This run uses the IHP SG13G2 PDK with a modified .lib file. The gates' delay, capacitance and power values were changed, so the results differ from those of the original IHP SG13G2. The other PDK files (.lef, .gds, wire RC) are unchanged.

[src/rtl/cpu_types_pkg.sv]
// Shared CPU types: register index, pipeline-control state and latch-control bundle.
// Pure declarations plus one helper; no logic of its own.
// Consumed by pipeline_ctrl and its perf counters.
package cpu_types_pkg;

  // Register-file index width and type used by the decode/hazard paths.
  localparam int REG_W = 5;
  typedef logic [REG_W-1:0] regbits_t;

  // Default width of each pipeline performance counter.
  localparam int PERF_W = 32;

  // Pipeline sequencer states.
  typedef enum logic [1:0] {
    RUN    = 2'd0,
    DWAIT  = 2'd1,
    HALTED = 2'd2
  } pipe_ctrl_state_t;

  // Enables and bubble-loads for the PC and the four stage latches.
  typedef struct packed {
    logic pc_en;
    logic ifid_en;
    logic idex_en;
    logic exmem_en;
    logic memwb_en;
    logic ifid_flush;
    logic idex_flush;
    logic memwb_flush;
  } pipe_latch_ctrl_t;

  // Latch pattern for a cycle in which the pipeline is allowed to move.
  // A taken branch squashes IF/ID and ID/EX and wins over a load-use stall,
  // because the younger instruction that caused the hazard is discarded anyway.
  // A load-use hazard freezes PC and IF/ID and drops one bubble into ID/EX.
  function automatic pipe_latch_ctrl_t adv_pattern(input logic br_taken, input logic ldu);
    pipe_latch_ctrl_t p;
    p = '0;
    if (br_taken) begin
      p.pc_en      = 1'b1;
      p.ifid_en    = 1'b1;
      p.ifid_flush = 1'b1;
      p.idex_en    = 1'b1;
      p.idex_flush = 1'b1;
      p.exmem_en   = 1'b1;
      p.memwb_en   = 1'b1;
    end else if (ldu) begin
      p.idex_en    = 1'b1;
      p.idex_flush = 1'b1;
      p.exmem_en   = 1'b1;
      p.memwb_en   = 1'b1;
    end else begin
      p.pc_en    = 1'b1;
      p.ifid_en  = 1'b1;
      p.idex_en  = 1'b1;
      p.exmem_en = 1'b1;
      p.memwb_en = 1'b1;
    end
    return p;
  endfunction

endpackage

[src/rtl/pipe_perf_cnt.sv]
// Single saturating event counter, cleared by reset.
// Counts the cycle after inc is sampled high; holds at all-ones once saturated.
// No backpressure; inc is a plain per-cycle event strobe.
module pipe_perf_cnt #(
  parameter int W = 32
) (
  input  logic         CLK,
  input  logic         nRST,
  input  logic         inc,
  output logic [W-1:0] cnt
);

  // Increment on each event until every bit is set, then stick there.
  always_ff @(posedge CLK or negedge nRST) begin
    if (!nRST) begin
      cnt <= '0;
    end else if (inc && (cnt != {W{1'b1}})) begin
      cnt <= cnt + 1'b1;
    end
  end

endmodule

[src/rtl/pipeline_ctrl.sv]
// Hazard/stall sequencer: drives PC write enable plus enable/flush of IF/ID, ID/EX, EX/MEM, MEM/WB.
// Zero latency: all latch controls are combinational from state and current inputs.
// Stalls the whole pipe on icache/dcache wait; optional perf counters with PIPE_PERF_EN.
module pipeline_ctrl
  import cpu_types_pkg::*;
#(
  parameter int RB_W = REG_W
`ifdef PIPE_PERF_EN
  ,
  parameter int PERF_W = cpu_types_pkg::PERF_W
`endif
) (
  input  logic            CLK,
  input  logic            nRST,
  input  logic            ihit,
  input  logic            dhit,
  input  logic            mem_dreq,
  input  logic [RB_W-1:0] id_rs,
  input  logic [RB_W-1:0] id_rt,
  input  logic            ex_memread,
  input  logic [RB_W-1:0] ex_rd,
  input  logic            ex_br_taken,
  input  logic            wb_halt,
  output logic            pc_en,
  output logic            ifid_en,
  output logic            idex_en,
  output logic            exmem_en,
  output logic            memwb_en,
  output logic            ifid_flush,
  output logic            idex_flush,
  output logic            memwb_flush,
  output logic            halt,
  output logic [1:0]      ctrl_state
`ifdef PIPE_PERF_EN
  ,
  output logic [PERF_W-1:0] stall_cnt,
  output logic [PERF_W-1:0] flush_cnt,
  output logic [PERF_W-1:0] ldu_cnt
`endif
);

  pipe_ctrl_state_t state, state_nxt;
  pipe_latch_ctrl_t lc;
  logic             dhit_seen;
  logic             seen_set;
  logic             adv_fire;
  logic             dmem_ok;
  logic             adv;
  logic             ldu;

  // dhit_seen remembers a finished MEM access while the icache is still missing,
  // so the dcache is not asked again when the pipe finally moves.
  assign dmem_ok = !mem_dreq || dhit || dhit_seen;
  assign adv     = ihit && dmem_ok;
  // Register 0 is hardwired, so a load targeting it never creates a hazard.
  assign ldu     = ex_memread && (ex_rd != '0) && ((ex_rd == id_rs) || (ex_rd == id_rt));

  // Next-state and latch control; all outputs forced to zero while reset is held.
  always_comb begin
    lc        = '0;
    state_nxt = state;
    seen_set  = 1'b0;
    adv_fire  = 1'b0;
    if (nRST) begin
      case (state)
        RUN: begin
          if (!dmem_ok) begin
            state_nxt = DWAIT;
          end else if (ihit) begin
            adv_fire = 1'b1;
          end
        end
        DWAIT: begin
          if (dhit) begin
            state_nxt = RUN;
            if (ihit) begin
              adv_fire = 1'b1;
            end else begin
              // EX/MEM is held but its access is done: push a bubble into WB
              // so the retiring instruction is not written back twice.
              seen_set       = 1'b1;
              lc.memwb_en    = 1'b1;
              lc.memwb_flush = 1'b1;
            end
          end
        end
        HALTED: begin
          state_nxt = HALTED;
        end
        default: begin
          state_nxt = RUN;
        end
      endcase
      if (adv_fire) begin
        lc = adv_pattern(ex_br_taken, ldu);
      end
      // HALT only counts once it actually retires into WB.
      if (wb_halt && lc.memwb_en) begin
        state_nxt = HALTED;
      end
    end
  end

  // State register and completed-MEM-access flag.
  always_ff @(posedge CLK or negedge nRST) begin
    if (!nRST) begin
      state     <= RUN;
      dhit_seen <= 1'b0;
    end else begin
      state <= state_nxt;
      if (seen_set) begin
        dhit_seen <= 1'b1;
      end else if (adv) begin
        dhit_seen <= 1'b0;
      end
    end
  end

  assign pc_en       = lc.pc_en;
  assign ifid_en     = lc.ifid_en;
  assign idex_en     = lc.idex_en;
  assign exmem_en    = lc.exmem_en;
  assign memwb_en    = lc.memwb_en;
  assign ifid_flush  = lc.ifid_flush;
  assign idex_flush  = lc.idex_flush;
  assign memwb_flush = lc.memwb_flush;
  assign halt        = (state == HALTED);
  assign ctrl_state  = state;

`ifdef PIPE_PERF_EN
  logic stall_inc;
  logic flush_inc;
  logic ldu_inc;

  assign stall_inc = nRST && (state != HALTED) && !lc.pc_en;
  assign flush_inc = adv_fire && ex_br_taken;
  assign ldu_inc   = adv_fire && !ex_br_taken && ldu;

  pipe_perf_cnt #(.W(PERF_W)) u_stall_cnt (
    .CLK  (CLK),
    .nRST (nRST),
    .inc  (stall_inc),
    .cnt  (stall_cnt)
  );

  pipe_perf_cnt #(.W(PERF_W)) u_flush_cnt (
    .CLK  (CLK),
    .nRST (nRST),
    .inc  (flush_inc),
    .cnt  (flush_cnt)
  );

  pipe_perf_cnt #(.W(PERF_W)) u_ldu_cnt (
    .CLK  (CLK),
    .nRST (nRST),
    .inc  (ldu_inc),
    .cnt  (ldu_cnt)
  );
`endif

endmodule
[config.mk]
export PLATFORM = ihp-sg13g2
export DESIGN_NAME = pipeline_ctrl
export DESIGN_NICKNAME = d
export VERILOG_FILES = /design/src/rtl/cpu_types_pkg.sv /design/src/rtl/pipe_perf_cnt.sv /design/src/rtl/pipeline_ctrl.sv
export SDC_FILE = /design/constraint.sdc
export NUM_CORES = 1
export LEC_CHECK = 0
export BUFFER_PORTS_ARGS = -buffer_cell sg13g2_buf_4
export CAP_MARGIN = 25
export CORE_AREA = 18 18 81 84
export DETAILED_ROUTE_END_ITERATION = 16
export DIE_AREA = 0 0 99 102
export LIB_FILES = /design/modified/sg13g2_stdcell_typ_1p20V_25C.lib
export PLACE_DENSITY = 0.36
export SETUP_SLACK_MARGIN = 0.5
export SLEW_MARGIN = 20
export SYNTH_ARGS = -nofsm -noshare
export SYNTH_HDL_FRONTEND = slang
export SYNTH_HIERARCHICAL = 1
export SYNTH_SLANG_ARGS = --single-unit
[constraint.sdc]
create_clock -name CLK -period 1.76 [get_ports CLK]
set_clock_uncertainty 0.2 [all_clocks]
set_input_delay 0.352 -clock CLK [delete_from_list [all_inputs] [get_ports CLK]]
set_output_delay 0.352 -clock CLK [all_outputs]
set_load 0.1 [all_outputs]
[ihp-sg13g2_excerpts/config.mk]
# Excerpt of ihp-sg13g2/config.mk
# The design's config.mk overrides what is set with ?=.
export DONT_USE_CELLS += \
sg13g2_lgcp_1 \
sg13g2_sighold \
sg13g2_slgcp_1 \
sg13g2_dfrbp_2
export CORE_MARGIN ?= 17.5
export PLACE_DENSITY ?= 0.65
export MIN_ROUTING_LAYER    ?= Metal2
export MAX_ROUTING_LAYER    ?= Metal5
[ihp-sg13g2_excerpts/tech.lef]
# Excerpt of ihp-sg13g2/lef/sg13g2_tech.lef
LAYER Metal1
  TYPE ROUTING ;
  DIRECTION HORIZONTAL ;
  PITCH 0.42 ;
  WIDTH 0.16 ;
END Metal1
LAYER Metal2
  TYPE ROUTING ;
  DIRECTION VERTICAL ;
  PITCH 0.48 ;
  WIDTH 0.20 ;
END Metal2
LAYER Metal3
  TYPE ROUTING ;
  DIRECTION HORIZONTAL ;
  PITCH 0.42 ;
  WIDTH 0.20 ;
END Metal3
LAYER Metal4
  TYPE ROUTING ;
  DIRECTION VERTICAL ;
  PITCH 0.48 ;
  WIDTH 0.20 ;
END Metal4
LAYER Metal5
  TYPE ROUTING ;
  DIRECTION HORIZONTAL ;
  PITCH 0.42 ;
  WIDTH 0.20 ;
END Metal5
# Excerpt of ihp-sg13g2/lef/sg13g2_stdcell.lef
SITE CoreSite
  CLASS CORE ;
  SIZE 0.48 BY 3.78 ;
END CoreSite
[ihp-sg13g2_excerpts/setRC.tcl]
# Excerpt of ihp-sg13g2/setRC.tcl
# kohm/um and pF/um, for estimates until the routed wires are extracted.
set_layer_rc -layer Metal2 -resistance 2.53519E-03 -capacitance 1.69121E-04
set_layer_rc -layer Metal3 -resistance 1.54329E-03 -capacitance 1.82832E-04
set_layer_rc -layer Metal4 -resistance 6.31424E-04 -capacitance 1.66454E-04
set_layer_rc -layer Metal5 -resistance 6.84051E-04 -capacitance 8.57431E-05
set_wire_rc -signal -resistance 2.07259E-03 -capacitance 1.73072E-04
set_wire_rc -clock -resistance 2.48603E-03 -capacitance 1.44812E-04
[ihp-sg13g2_excerpts/modified/cells.lib]
/* Modified .lib (not the original IHP SG13G2 values) */
/* An excerpt, not the whole library; the values are the modified ones that the flow read. Cells:
   for some kinds of gate, the type with the most total area after synthesis of the first run. Some
   cells of the worst setup path after synthesis of the first run are included. Some of that path's
   arcs have their delay table, with only the index points near the path's slews and loads. Of an
   arc's conditions, only those that set its delay on the path are kept. Further tables are
   examples, with their first few index points only. Everything else is left out. */
/* /design/modified/sg13g2_stdcell_typ_1p20V_25C.lib (modified) */
library (sg13g2_stdcell_typ_1p20V_25C) {
  delay_model : table_lookup;
  capacitive_load_unit (1,pf);
  leakage_power_unit : "1pW";
  time_unit : "1ns";
  voltage_unit : "1V";
  input_threshold_pct_fall : 50;
  input_threshold_pct_rise : 50;
  nom_voltage : 1.2;
  output_threshold_pct_fall : 50;
  output_threshold_pct_rise : 50;
  slew_lower_threshold_pct_fall : 20;
  slew_lower_threshold_pct_rise : 20;
  slew_upper_threshold_pct_fall : 80;
  slew_upper_threshold_pct_rise : 80;
  power_lut_template (POWER_7x7ds1) {
    variable_1 : input_transition_time;
    variable_2 : total_output_net_capacitance;
  }
  lu_table_template (TIMING_DELAY_7x7ds1) {
    variable_1 : input_net_transition;
    variable_2 : total_output_net_capacitance;
  }
  power_lut_template (passive_POWER_7x1ds1) {
    variable_1 : input_transition_time;
  }
  cell (sg13g2_a22oi_1) {
    area : 10.8486;
    cell_leakage_power : 241.625;
    pin (Y) {
      direction : "output";
      function : "!((A1*A2)+(B1*B2))";
      max_capacitance : 0.3;
      timing () {
        related_pin : "A1";
        timing_sense : negative_unate;
        timing_type : combinational;
        cell_rise (TIMING_DELAY_7x7ds1) {
          index_1 ("0.0186, 0.0966");
          index_2 ("0.001, 0.0234");
          values ( \
            "0.0335267, 0.115041", \
            "0.0508574, 0.135691" \
          );
        }
      }
    }
    pin (A1) {
      direction : "input";
      capacitance : 0.00375537;
    }
    pin (A2) {
      direction : "input";
      capacitance : 0.00374578;
    }
    pin (B1) {
      direction : "input";
      capacitance : 0.00367582;
    }
    pin (B2) {
      direction : "input";
      capacitance : 0.00364862;
    }
  }
  cell (sg13g2_and2_1) {
    area : 9.072;
    cell_leakage_power : 260.083;
    pin (X) {
      direction : "output";
      function : "(A*B)";
      max_capacitance : 0.3;
      timing () {
        related_pin : "A";
        timing_sense : positive_unate;
        timing_type : combinational;
        cell_rise (TIMING_DELAY_7x7ds1) {
          index_1 ("0.0186, 0.0966, 0.174");
          index_2 ("0.001, 0.0234, 0.039");
          values ( \
            "0.0636456, 0.129679, 0.171634", \
            "0.0945477, 0.161515, 0.203397", \
            "0.114827, 0.182587, 0.224686" \
          );
        }
      }
    }
    pin (A) {
      direction : "input";
      capacitance : 0.00284767;
    }
    pin (B) {
      direction : "input";
      capacitance : 0.00284045;
    }
  }
  cell (sg13g2_buf_1) {
    area : 7.2576;
    cell_leakage_power : 156.65;
    pin (X) {
      direction : "output";
      function : "A";
      max_capacitance : 0.3;
      timing () {
        related_pin : "A";
        timing_sense : positive_unate;
        timing_type : combinational;
        cell_rise (TIMING_DELAY_7x7ds1) {
          index_1 ("0.3294, 0.6408, 1.263");
          index_2 ("0.039, 0.0648, 0.108");
          values ( \
            "0.265881, 0.343221, 0.472855", \
            "0.315486, 0.392728, 0.521881", \
            "0.386859, 0.463484, 0.592812" \
          );
        }
      }
    }
    pin (A) {
      direction : "input";
      capacitance : 0.00235393;
    }
  }
  cell (sg13g2_dfrbpq_1) {
    area : 48.9888;
    cell_leakage_power : 571.778;
    pin (Q) {
      direction : "output";
      function : "IQ";
      max_capacitance : 0.3;
      timing () {
        related_pin : "CLK";
        timing_sense : non_unate;
        timing_type : rising_edge;
        cell_rise (TIMING_DELAY_7x7ds1) {
          index_1 ("0.0186, 0.0966, 0.174");
          index_2 ("0.001, 0.0234");
          values ( \
            "0.121923, 0.172814", \
            "0.151229, 0.202568", \
            "0.171251, 0.222495" \
          );
        }
      }
    }
    pin (CLK) {
      direction : "input";
      capacitance : 0.0034344;
      internal_power () {
        rise_power (passive_POWER_7x1ds1) {
          index_1 ("0.0186, 0.0966");
          values ( \
            "0.0134771, 0.0130058" \
          );
        }
      }
    }
    pin (D) {
      direction : "input";
      capacitance : 0.00176033;
    }
    pin (RESET_B) {
      direction : "input";
      capacitance : 0.00630746;
    }
    ff (IQ,IQN) {
      clear : "RESET_B'";
      clocked_on : "CLK";
      next_state : "D";
    }
  }
  cell (sg13g2_inv_1) {
    area : 5.4432;
    cell_leakage_power : 102.065;
    pin (Y) {
      direction : "output";
      function : "!(A)";
      max_capacitance : 0.3;
      timing () {
        related_pin : "A";
        timing_sense : negative_unate;
        timing_type : combinational;
        cell_rise (TIMING_DELAY_7x7ds1) {
          index_1 ("0.0186, 0.0966");
          index_2 ("0.001, 0.0234");
          values ( \
            "0.0176856, 0.0730113", \
            "0.0342567, 0.109546" \
          );
        }
      }
    }
    pin (A) {
      direction : "input";
      capacitance : 0.00346961;
    }
  }
  cell (sg13g2_nand2b_1) {
    area : 9.072;
    cell_leakage_power : 158.2;
    pin (Y) {
      direction : "output";
      function : "!(!A_N*B)";
      max_capacitance : 0.3;
      timing () {
        related_pin : "A_N";
        timing_sense : positive_unate;
        timing_type : combinational;
        cell_rise (TIMING_DELAY_7x7ds1) {
          index_1 ("0.0186, 0.0966");
          index_2 ("0.001, 0.0234, 0.039");
          values ( \
            "0.0588616, 0.132846, 0.182025", \
            "0.0965484, 0.171178, 0.220568" \
          );
        }
      }
    }
    pin (A_N) {
      direction : "input";
      capacitance : 0.00210765;
    }
    pin (B) {
      direction : "input";
      capacitance : 0.00284385;
    }
  }
  cell (sg13g2_nor2_1) {
    area : 7.2576;
    cell_leakage_power : 118.581;
    pin (Y) {
      direction : "output";
      function : "!(A+B)";
      max_capacitance : 0.3;
    }
    pin (A) {
      direction : "input";
      capacitance : 0.00273661;
    }
    pin (B) {
      direction : "input";
      capacitance : 0.00262715;
    }
  }
  cell (sg13g2_nor2_2) {
    area : 10.8864;
    pin (Y) {
      direction : "output";
      function : "!(A+B)";
      max_capacitance : 0.3;
      timing () {
        related_pin : "B";
        timing_sense : negative_unate;
        timing_type : combinational;
        cell_rise (TIMING_DELAY_7x7ds1) {
          index_1 ("0.0186, 0.0966");
          index_2 ("0.108, 0.18");
          values ( \
            "0.230871, 0.37016", \
            "0.254876, 0.394414" \
          );
        }
      }
    }
    pin (A) {
      direction : "input";
      capacitance : 0.00522299;
    }
    pin (B) {
      direction : "input";
      capacitance : 0.00504389;
    }
  }
  cell (sg13g2_nor2b_1) {
    area : 9.072;
    pin (Y) {
      direction : "output";
      function : "!(A+!B_N)";
      max_capacitance : 0.3;
      timing () {
        related_pin : "B_N";
        timing_sense : positive_unate;
        timing_type : combinational;
        cell_rise (TIMING_DELAY_7x7ds1) {
          index_1 ("0.0186, 0.0966, 0.174, 0.3294, 0.6408");
          index_2 ("0.001, 0.0234, 0.039, 0.0648, 0.108");
          values ( \
            "0.0481667, 0.136143, 0.196306, 0.295713, 0.462256", \
            "0.0706374, 0.15878, 0.219128, 0.318635, 0.48516", \
            "0.0850826, 0.173346, 0.233672, 0.333251, 0.499882", \
            "0.105632, 0.194429, 0.254895, 0.354496, 0.520983", \
            "0.133784, 0.224672, 0.284892, 0.384645, 0.551266" \
          );
        }
      }
    }
    pin (A) {
      direction : "input";
      capacitance : 0.00263113;
    }
    pin (B_N) {
      direction : "input";
      capacitance : 0.00203934;
    }
  }
  cell (sg13g2_o21ai_1) {
    area : 9.072;
    cell_leakage_power : 141.837;
    pin (Y) {
      direction : "output";
      function : "!((A1+A2)*B1)";
      max_capacitance : 0.3;
      timing () {
        related_pin : "B1";
        timing_sense : negative_unate;
        timing_type : combinational;
        when : "(!A1 * A2)";
        cell_fall (TIMING_DELAY_7x7ds1) {
          index_1 ("0.0186, 0.0966");
          index_2 ("0.001, 0.0234, 0.039");
          values ( \
            "0.0265633, 0.109116, 0.165026", \
            "0.0446473, 0.143467, 0.200218" \
          );
        }
      }
      internal_power () {
        related_pin : "B1";
        rise_power (POWER_7x7ds1) {
          index_1 ("0.0186, 0.0966");
          index_2 ("0.001, 0.0234");
          values ( \
            "0.0014327, 0.00186716", \
            "0.00130295, 0.00166749" \
          );
        }
      }
    }
    pin (A1) {
      direction : "input";
      capacitance : 0.00320297;
    }
    pin (A2) {
      direction : "input";
      capacitance : 0.00317357;
    }
    pin (B1) {
      direction : "input";
      capacitance : 0.00304915;
    }
  }
  cell (sg13g2_or2_1) {
    area : 9.072;
    cell_leakage_power : 236.684;
    pin (X) {
      direction : "output";
      function : "(A+B)";
      max_capacitance : 0.3;
      timing () {
        related_pin : "A";
        timing_sense : positive_unate;
        timing_type : combinational;
        cell_rise (TIMING_DELAY_7x7ds1) {
          index_1 ("0.0186, 0.0966");
          index_2 ("0.001, 0.0234, 0.039");
          values ( \
            "0.047348, 0.102766, 0.13925", \
            "0.0785655, 0.134424, 0.170952" \
          );
        }
      }
    }
    pin (A) {
      direction : "input";
      capacitance : 0.00288844;
    }
    pin (B) {
      direction : "input";
      capacitance : 0.00268763;
    }
  }
  cell (sg13g2_xor2_1) {
    area : 14.5152;
    cell_leakage_power : 266.136;
    pin (X) {
      direction : "output";
      function : "(A^B)";
      max_capacitance : 0.3;
      timing () {
        related_pin : "A";
        timing_sense : non_unate;
        timing_type : combinational;
        cell_rise (TIMING_DELAY_7x7ds1) {
          index_1 ("0.0186, 0.0966, 0.174");
          index_2 ("0.001, 0.0234");
          values ( \
            "0.0569644, 0.184947", \
            "0.0847194, 0.217054", \
            "0.101704, 0.244081" \
          );
        }
      }
      internal_power () {
        related_pin : "B";
        rise_power (POWER_7x7ds1) {
          index_1 ("0.0186, 0.0966, 0.174");
          index_2 ("0.001, 0.0234, 0.039");
          values ( \
            "0.00534352, 0.00502866, 0.00486588", \
            "0.00481949, 0.00477774, 0.00467257", \
            "0.00470244, 0.00471837, 0.00464118" \
          );
        }
      }
    }
    pin (A) {
      direction : "input";
      capacitance : 0.00637725;
    }
    pin (B) {
      direction : "input";
      capacitance : 0.00570053;
    }
  }
}
Results with the modified .lib:
**Cells and area after synthesis of the first run, for the excerpt's cell types**

Instances and area:

| cell | count | area (um^2) |
|---|---|---|
| dfrbpq_1 | 3 | 147.0 |
| xor2_1 | 10 | 145.2 |
| o21ai_1 | 5 | 45.4 |
| nor2_1 | 5 | 36.3 |
| nor2b_1 | 3 | 27.2 |
| inv_1 | 4 | 21.8 |
| a22oi_1 | 2 | 21.7 |
| or2_1 | 2 | 18.1 |
| buf_1 | 2 | 14.5 |
| nor2_2 | 1 | 10.9 |
| and2_1 | 1 | 9.1 |
| nand2b_1 | 1 | 9.1 |
| other types (7) | 10 | 105.2 |
| total | 49 | 611.4 |

**Slew, load and delay along the worst setup path after synthesis of the first run**

OpenSTA, ideal clock, no wires.

- Kind: in2out
- Input arrival: 0.3520 ns

Arc by arc:

| cell | timing arc | transitions | input slew (ns) | load capacitance (pF) | cell delay (ns) | output arrival (ns) |
|---|---|---|---|---|---|---|
| nor2b_1 | B_N -> Y | rise -> rise | 0.0000 | 0.0060 | 0.0626 | 0.4146 |
| o21ai_1 | B1 -> Y | rise -> fall | 0.0725 | 0.0076 | 0.0668 | 0.4814 |
| nor2_2 | B -> Y | fall -> rise | 0.0592 | 0.1102 | 0.2476 | 0.7290 |
| nor2b_1 | B_N -> Y | rise -> rise | 0.3109 | 0.1024 | 0.4968 | 1.2259 |
| buf_1 | A -> X | rise -> rise | 0.5646 | 0.1000 | 0.4859 | 1.7118 |

- Arrival: 1.7118 ns
- Data required time: 1.2080 ns
- Slack: -0.5038 ns

Results with the modified .lib:
==> metrics, run 1 <==
share of layout cells above drive strength 1 0.505; outcome complete, no violations; IO Port Bufs 33; Layout Nets 123; internal power 0.000236 W; Worst path depth 7; max-fanout violation count 0; Seq/Total Area, Yosys 0.240; first-pass GRT wire length 3650 um; CTS tree built; CP max stage delay 0.14 ns; DRT Metal2 WL 1210 um; crit-path cells buf_8, nand2b_1, o21ai_1, nor2_2, and2_2, or2_2, buf_16; GRT Total Usage 0.0335; core area 0.00401 mm^2; final RePlAce weighted congestion 0.507; H-tree depth 1; Pre-Repair DR Iteration Count 4; routed vias/inst 5.01; post-DP HPWL 1910 um; Worst Path Buf+Inv 2; post-synthesis cell type count 19; Setup TNS Final 0 ns; Max VDD drop 2.36 mV; slowest CP cell o21ai_1; largest family of logic cells by synthesized area simple AND/OR/NAND/NOR gates; CP Capture Type output port; leakage 241 nW; uppermost routed layer Metal4; Synth Register Bits 3; Clock Latency Late Sink 0.15 ns; Detailed Route WL 2440 um; top post-synthesis cells by area dfrbpq_1 (24%), xor2_1 (24%), o21ai_1 (7.4%); fmax 644 MHz; Hold Vio Cnt, Final 0; synth warn 3; post-synthesis xor/xnor area fraction 0.237; initial antenna violation count 0; sequential power share 0.342; Area growth syn-to-layout 152%; Worst-path clk slew 0.03 ns; Crit Path Category primary input to output port; Top-Level Pins 34; switching share of power 0.405; pwr/cell area 257 mW/mm^2; switching power 0.000160 W; Die Y 102 um; Worst Path Required 1.21 ns; largest net degree at the start of global routing 8; Post-Synthesis Cells 49; Site Rows 17; post-DR wirelength/cell 24.6 um; area leader, netlist dfrbpq_1; Hold Path Stages 2; complex-gate fraction of the synthesized area 0.139; worst min path class flop to flop; CP max FO 3; Tcrit/Tclk final 0.882; worst setup margin 0.207 ns; area of placed instances 0.00110 mm^2; Tap Cells 0; prevailing post-synth register cell dfrbpq_1; RSZ-0062 raised after global routing true; WP data arrival 1.00 ns; clock sinks 3; Die Span X 99 um; Finished Cell Area 0.00154 mm^2; Combinational Power Share 0.535; Root Driver buf_2; Final Max Slew Viols 0; # placed instances 81; simple-gate area share of the yosys netlist 0.323; CTS buffer count 3; pre-CTS setup slack 0.113 ns; Net Count, Synth 72; Final min period 1.55 ns; Max Cap Violations 0; Clock Path Buffers 2; setup violators final 0; pin slew with the least headroom to its limit 0.197 ns; total grt overflow 0; Initial Util 0.152; cell with the most instances after synthesis xor2_1; Critical Path Start Type primary input; Top delay family on crit path simple AND/OR/NAND/NOR gates; Vias 496; number of global-route vias before repair 535; Overall Power 0.000396 W; cell area after synthesis 611 um^2; non-filler cells, final 99; drt initial violations 38; Routed Metal3 length 1150 um; DRC viols 0; area of the die 0.0101 mm^2; syn avg cell area 12.5 um^2; FF-to-FF path depth 10; top post-synthesis cells by count xor2_1 (10), nor2_1 (5), o21ai_1 (5); mux contribution to synthesized area 0; top cell type's share of synthesized area 0.240; Metal4 wire len 70 um; Max-slew headroom 0.921; Final ANT Viol Nets 0; Clock power frac 0.123; diodes inserted 0
power groups by stage:
stage	Clock (W)	Combinational, W	Sequential [W]
floorplan	0	0.0000943	0.000160
global placement	0	0.000174	0.000137
detailed placement	0	0.000173	0.000137
CTS	0.0000490	0.000207	0.000135
global route	0.0000525	0.000225	0.000137
finish	0.0000489	0.000212	0.000135
state kept, by name, indices dropped and copies added, names as in the netlist:
register and flops:
dhit_seen 1, ctrl_state 2
area by class of cell:
type / instances / area, um^2
clock buffer: 3 / 27.2
clock inverter: 1 / 5.44
fill: 253 / 2470
inverter: 4 / 21.8
multi-input combinational: 40 / 454
sequential: 3 / 149
timing repair buffer: 48 / 884
worst paths after layout:
| path | from | to | slack [ns] |
|---|---|---|---|
| max in group asynchronous | nRST | dhit_seen | 0.99 |
| min in group asynchronous | nRST | ctrl_state[0] | 0.35 |
| hold reg to reg | dhit_seen | dhit_seen | 0.02 |
| hold / removal | dhit_seen | dhit_seen | 0.02 |
| setup / recovery | mem_dreq | idex_flush | 0.21 |
| setup reg to reg | dhit_seen | ctrl_state[0] | 0.47 |
metal layers:
metal | vias to the layer above | track usage
Metal1 | 264 | -
Metal5 | - | 0
Metal4 | 0 | 0.000470
Metal2 | 218 | 0.0846
Metal3 | 14 | 0.0520
placed cells by master (no fill, tap or decap), types with 2 or more instances in the layout:
cell type,n
a21oi_1,2
a22oi_1,2
buf_1,12
buf_16,7
buf_2,4
buf_4,21
buf_8,7
dfrbpq_1,2
inv_1,5
nor2_1,3
nor2_2,3
nor2b_2,2
nor3_1,2
o21ai_1,5
or2_2,2
xor2_1,10
worst min-delay path, delay by kind of cell (launching register included):
family                 cells  cell delay (ns)
AOI/OAI and AO/OA          1             0.04
DFF                        1             0.14
buffers and inverters      1             0.03
metrics by stage:
step | hold WS [ns] | utilization
floorplan | 0.000299 | -
global placement | 0.0117 | 0.274
detailed placement | 0.0145 | 0.274
CTS | 0.0195 | 0.367
global route | 0.0285 | 0.384
finish | 0.0219 | 0.384
kinds of logic (layout without fill, tap and decap cells):
family	Yosys count	count (layout)
compound gates	9	9
xor+xnor	10	10
buf+inv	6	56
flops	3	3
simple gates	21	21
timing repair:
action | CTS | global route
resized for setup | 20 | 6
setup endpoints to repair | 8 | 10
cloned | 0 | 0
hold buffers | 0 | 0
setup buffers | 12 | 2
pin swaps | 7 | 5
Power figures use the tool's default switching activity.
==> run 2, diff against run 1 <==
--- a/config.mk
+++ b/config.mk
@@ -12,6 +12,7 @@
 export DIE_AREA = 0 0 99 102
 export LIB_FILES = /design/modified/sg13g2_stdcell_typ_1p20V_25C.lib
 export PLACE_DENSITY = 0.36
+export RECOVER_POWER = 50
 export SETUP_SLACK_MARGIN = 0.5
 export SLEW_MARGIN = 20
 export SYNTH_ARGS = -nofsm -noshare
Results with the modified .lib:
==> metrics, run 2 (same netlist as run 1, synthesis figures left out) <==
number of global-route vias before repair 535; Layout Nets 123; Die Span X 99 um; worst setup margin 0.207 ns; area of the die 0.0101 mm^2; Max VDD drop 2.34 mV; fmax 644 MHz; Clock Latency Late Sink 0.15 ns; max-fanout violation count 0; Setup TNS Final 0 ns; Area growth syn-to-layout 139%; Initial Util 0.152; slowest CP cell o21ai_1; most frequent cells in the layout buf_4 (18), buf_1 (16), xor2_1 (10); core area 0.00401 mm^2; DRC viols 0; CTS tree built; # hold bufs at CTS 0; Metal4 wire len 75 um; Tap Cells 0; RSZ-0062 raised after global routing true; Detailed Route WL 2440 um; Worst-path clk slew 0.03 ns; total grt overflow 0; Clock Path Buffers 2; pin slew with the least headroom to its limit 0.454 ns; Pre-Repair DR Iteration Count 4; Root Driver buf_2; worst min path class flop to flop; Max-slew headroom 0.819; outcome complete, no violations; initial antenna violation count 0; Worst Path Buf+Inv 2; pwr/cell area 264 mW/mm^2; flip-flop count of the largest register after layout 2; post-DP HPWL 1910 um; pre-CTS setup slack 0.113 ns; final RePlAce weighted congestion 0.507; diodes inserted 0; Hold Vio Cnt, Final 0; H-tree depth 1; WP data arrival 1.00 ns; Crit Path Category primary input to output port; Top-Level Pins 34; DRT Metal2 WL 1200 um; CTS buffer count 3; clock sinks 3; GRT Total Usage 0.0335; Die Y 102 um; leakage 243 nW; Worst Path Required 1.21 ns; crit-path cells buf_8, nand2b_1, o21ai_1, nor2_2, and2_2, or2_2, buf_16; setup violators final 0; routed vias/inst 5.04; largest net degree at the start of global routing 8; Max Cap Violations 0; IO Port Bufs 33; most common cell after layout, fill and taps aside buf_4; share of layout cells above drive strength 1 0.455; CP Capture Type output port; Tcrit/Tclk final 0.882; Vias 499; Top delay family on crit path simple AND/OR/NAND/NOR gates; CP max stage delay 0.14 ns; post-DR wirelength/cell 24.6 um; Routed Metal3 length 1160 um; CP max FO 3; Final min period 1.55 ns; Final Max Slew Viols 0; Site Rows 17; drt initial violations 19; Final ANT Viol Nets 0; first-pass GRT wire length 3650 um; Critical Path Start Type primary input
## run 2: metal layers
| layer | up-vias | track usage | share of wire |
|---|---|---|---|
| Metal5 | - | 0 | 0 |
| Metal4 | 0 | 0.000470 | 0.031 |
| Metal3 | 12 | 0.0520 | 0.48 |
| Metal2 | 222 | 0.0846 | 0.49 |
| Metal1 | 265 | - | - |
## run 2: worst paths after layout
kind                            from             to  slack (ns)  cells past startpoint
min reg2reg                dhit_seen      dhit_seen        0.02                      2
max                         mem_dreq     idex_flush        0.21                      7
max in group asynchronous       nRST      dhit_seen        0.95                      2
min                        dhit_seen      dhit_seen        0.02                      2
min in group asynchronous       nRST  ctrl_state[0]        0.39                      2
max reg2reg                dhit_seen  ctrl_state[0]        0.46                     10
## run 2: power breakdown
part,switching (W),internal (W)
sequential,0.00000668,0.000128
combinational,0.000128,0.0000746
clock,0.0000241,0.0000241
total,0.000159,0.000226
## run 2: timing repair
item,CTS,global route
setup endpoints to repair,8,10
pin swaps,7,5
setup buffers,12,2
gates resized for setup,20,6
## run 2: stage by stage
| stage | utilization | cell area [um^2] | std cells | power [W] | hold slack [ns] |
|---|---|---|---|---|---|
| 4_1_cts | 0.367 | 1470 | 97 | 0.000392 | 0.0195 |
| 3_3_place_gp | 0.274 | 1100 | 81 | 0.000311 | 0.0117 |
| 5_1_grt | 0.365 | 1460 | 99 | 0.000404 | 0.0285 |
| 2_1_floorplan | - | 644 | 49 | 0.000255 | 0.000299 |
| 3_5_place_dp | 0.274 | 1100 | 81 | 0.000310 | 0.0145 |
| 6_report | 0.365 | 1460 | 99 | 0.000386 | 0.0219 |
## run 2: tightest hold or removal path: stages, from the launching register on
cell      delay [ns]
dfrbpq_1        0.14
inv_1           0.03
a21oi_1         0.04
## run 2: layout make-up
type	instances	area, um^2
clock buffers	3	27.2
clock inverters	1	5.44
fillers	260	2550
inverters	4	21.8
multi-input cells	40	450
flip-flops and latches	3	149
repair buffers	48	809
==> run 3, diff against run 2 <==
--- a/config.mk
+++ b/config.mk
@@ -10,6 +10,7 @@
 export CORE_AREA = 18 18 81 84
 export DETAILED_ROUTE_END_ITERATION = 16
 export DIE_AREA = 0 0 99 102
+export GPL_TIMING_DRIVEN = 0
 export LIB_FILES = /design/modified/sg13g2_stdcell_typ_1p20V_25C.lib
 export PLACE_DENSITY = 0.36
 export RECOVER_POWER = 50
Results with the modified .lib:
==> metrics, run 3 (same netlist as run 1, synthesis figures left out) <==
outcome complete, no violations; Final Max Slew Viols 0; Layout Nets 118; share of layout cells above drive strength 1 0.489; Metal4 wire len 20 um; Top-Level Pins 34; CTS tree built; Crit Path Category primary input to output port; internal power 0.000233 W; Combinational Power Share 0.534; flip-flop count of the largest register after layout 2; switching power 0.000158 W; # hold bufs at CTS 0; switching share of power 0.404; max-fanout violation count 0; Worst Path Required 1.21 ns; Tap Cells 0; GRT Total Usage 0.0324; first-pass GRT wire length 3440 um; Layout fillers 254; setup violators final 0; non-filler cells, final 94; Max Cap Violations 0; post-DR wirelength/cell 24.3 um; pin slew with the least headroom to its limit 0.452 ns; diodes inserted 0; H-tree depth 1; Site Rows 17; Top delay family on crit path simple AND/OR/NAND/NOR gates; number of global-route vias before repair 510; Final ANT Viol Nets 0; CP max stage delay 0.16 ns; Critical Path Start Type primary input; total grt overflow 0; # placed instances 82; Initial Util 0.152; DRT Metal2 WL 1150 um; routed vias/inst 4.84; uppermost routed layer Metal4; pwr/cell area 261 mW/mm^2; Pre-Repair DR Iteration Count 4; Die Y 102 um; Clock Latency Late Sink 0.15 ns; sequential power share 0.343; CP max FO 4; IO Port Bufs 33; CP Capture Type output port; core area 0.00401 mm^2; area of the die 0.0101 mm^2; largest net degree at the start of global routing 8; DRC viols 0; crit-path cells buf_1, nand2b_1, o21ai_1, nor2_2, and2_2, or2_2, buf_16; fmax 628 MHz; post-DP HPWL 1770 um; CTS buffer count 3; clock sinks 3; leakage 243 nW; post-route core utilization 0.374; Max-slew headroom 0.820; most frequent cells in the layout buf_4 (20), xor2_1 (10), buf_1 (10); Final min period 1.59 ns; Worst-path clk slew 0.03 ns; drt initial violations 41; Clock power frac 0.123; Max VDD drop 2.15 mV; Area growth syn-to-layout 145%; Worst Path Buf+Inv 2; Hold WS 0.0184 ns; Detailed Route WL 2280 um; Tcrit/Tclk final 0.905; Hold Vio Cnt, Final 0; Routed Metal3 length 1110 um; Finished Cell Area 0.00150 mm^2; worst min path class flop to flop; initial antenna violation count 0; slowest CP cell o21ai_1; final RePlAce weighted congestion 0.497; Die Span X 99 um; most common cell after layout, fill and taps aside buf_4; Root Driver buf_2; Vias 455; WP data arrival 1.04 ns; Clock Path Buffers 2; area of placed instances 0.00112 mm^2; RSZ-0062 raised after global routing true
-- run 3: cell count changes in the layout (fill, tap and decap cells not counted), sizes merged --
cell and change:
buf -5
-- run 3: per-stage QoR --
step,TNS (ns),power [W],worst slack [ns]
floorplan,-0.134,0.000255,-0.0829
global route,0,0.000416,0.123
CTS,0,0.000391,0.187
global placement,0,0.000312,0.134
finish,0,0.000392,0.168
detailed placement,0,0.000311,0.135
-- run 3: final timing paths --
check / slack [ns] / cells past startpoint / to / from
worst max-delay path: 0.17 / 7 / idex_flush / mem_dreq
worst min-delay path: 0.02 / 2 / dhit_seen / dhit_seen
worst max register to register: 0.73 / 6 / ctrl_state[0] / dhit_seen
worst min register to register: 0.02 / 2 / dhit_seen / dhit_seen
max in group asynchronous: 0.96 / 2 / ctrl_state[0] / nRST
min in group asynchronous: 0.38 / 2 / ctrl_state[0] / nRST
-- run 3: per-layer routing --
metal | GRT usage | vias to the layer above
Metal4 | 0.000940 | 0
Metal5 | 0 | -
Metal3 | 0.0524 | 2
Metal2 | 0.0790 | 197
Metal1 | - | 256
-- run 3: power groups by stage --
| stage | Sequential [W] | Combinational [W] | Clock (W) |
|---|---|---|---|
| after floorplan | 0.000160 | 0.0000943 | 0 |
| after global placement | 0.000136 | 0.000175 | 0 |
| after detailed placement | 0.000137 | 0.000175 | 0 |
| after CTS | 0.000135 | 0.000206 | 0.0000496 |
| after global routing | 0.000136 | 0.000221 | 0.0000597 |
| final | 0.000134 | 0.000209 | 0.0000480 |
-- run 3: layout make-up --
class	instances	area (um^2)	area share
inverters	4	21.8	0.0145
plain buffers	2	47.2	0.0314
clock inverters	1	5.44	0.00363
repair buffers	41	797	0.531
multi-input cells	40	454	0.302
clock buffers	3	27.2	0.0181
flip-flops and latches	3	149	0.0992
-- run 3: what timing repair did --
action,in CTS,in global routing
pin swaps,8,6
setup buffers,8,0
gates resized for setup,21,8
endpoints found under the setup margin,8,8
cloned,0,0
-- run 3: worst min-delay path, stage by stage, from the launching register on --
cell and delay, ns:
dfrbpq_1 0.14, inv_1 0.03, a21oi_1 0.03
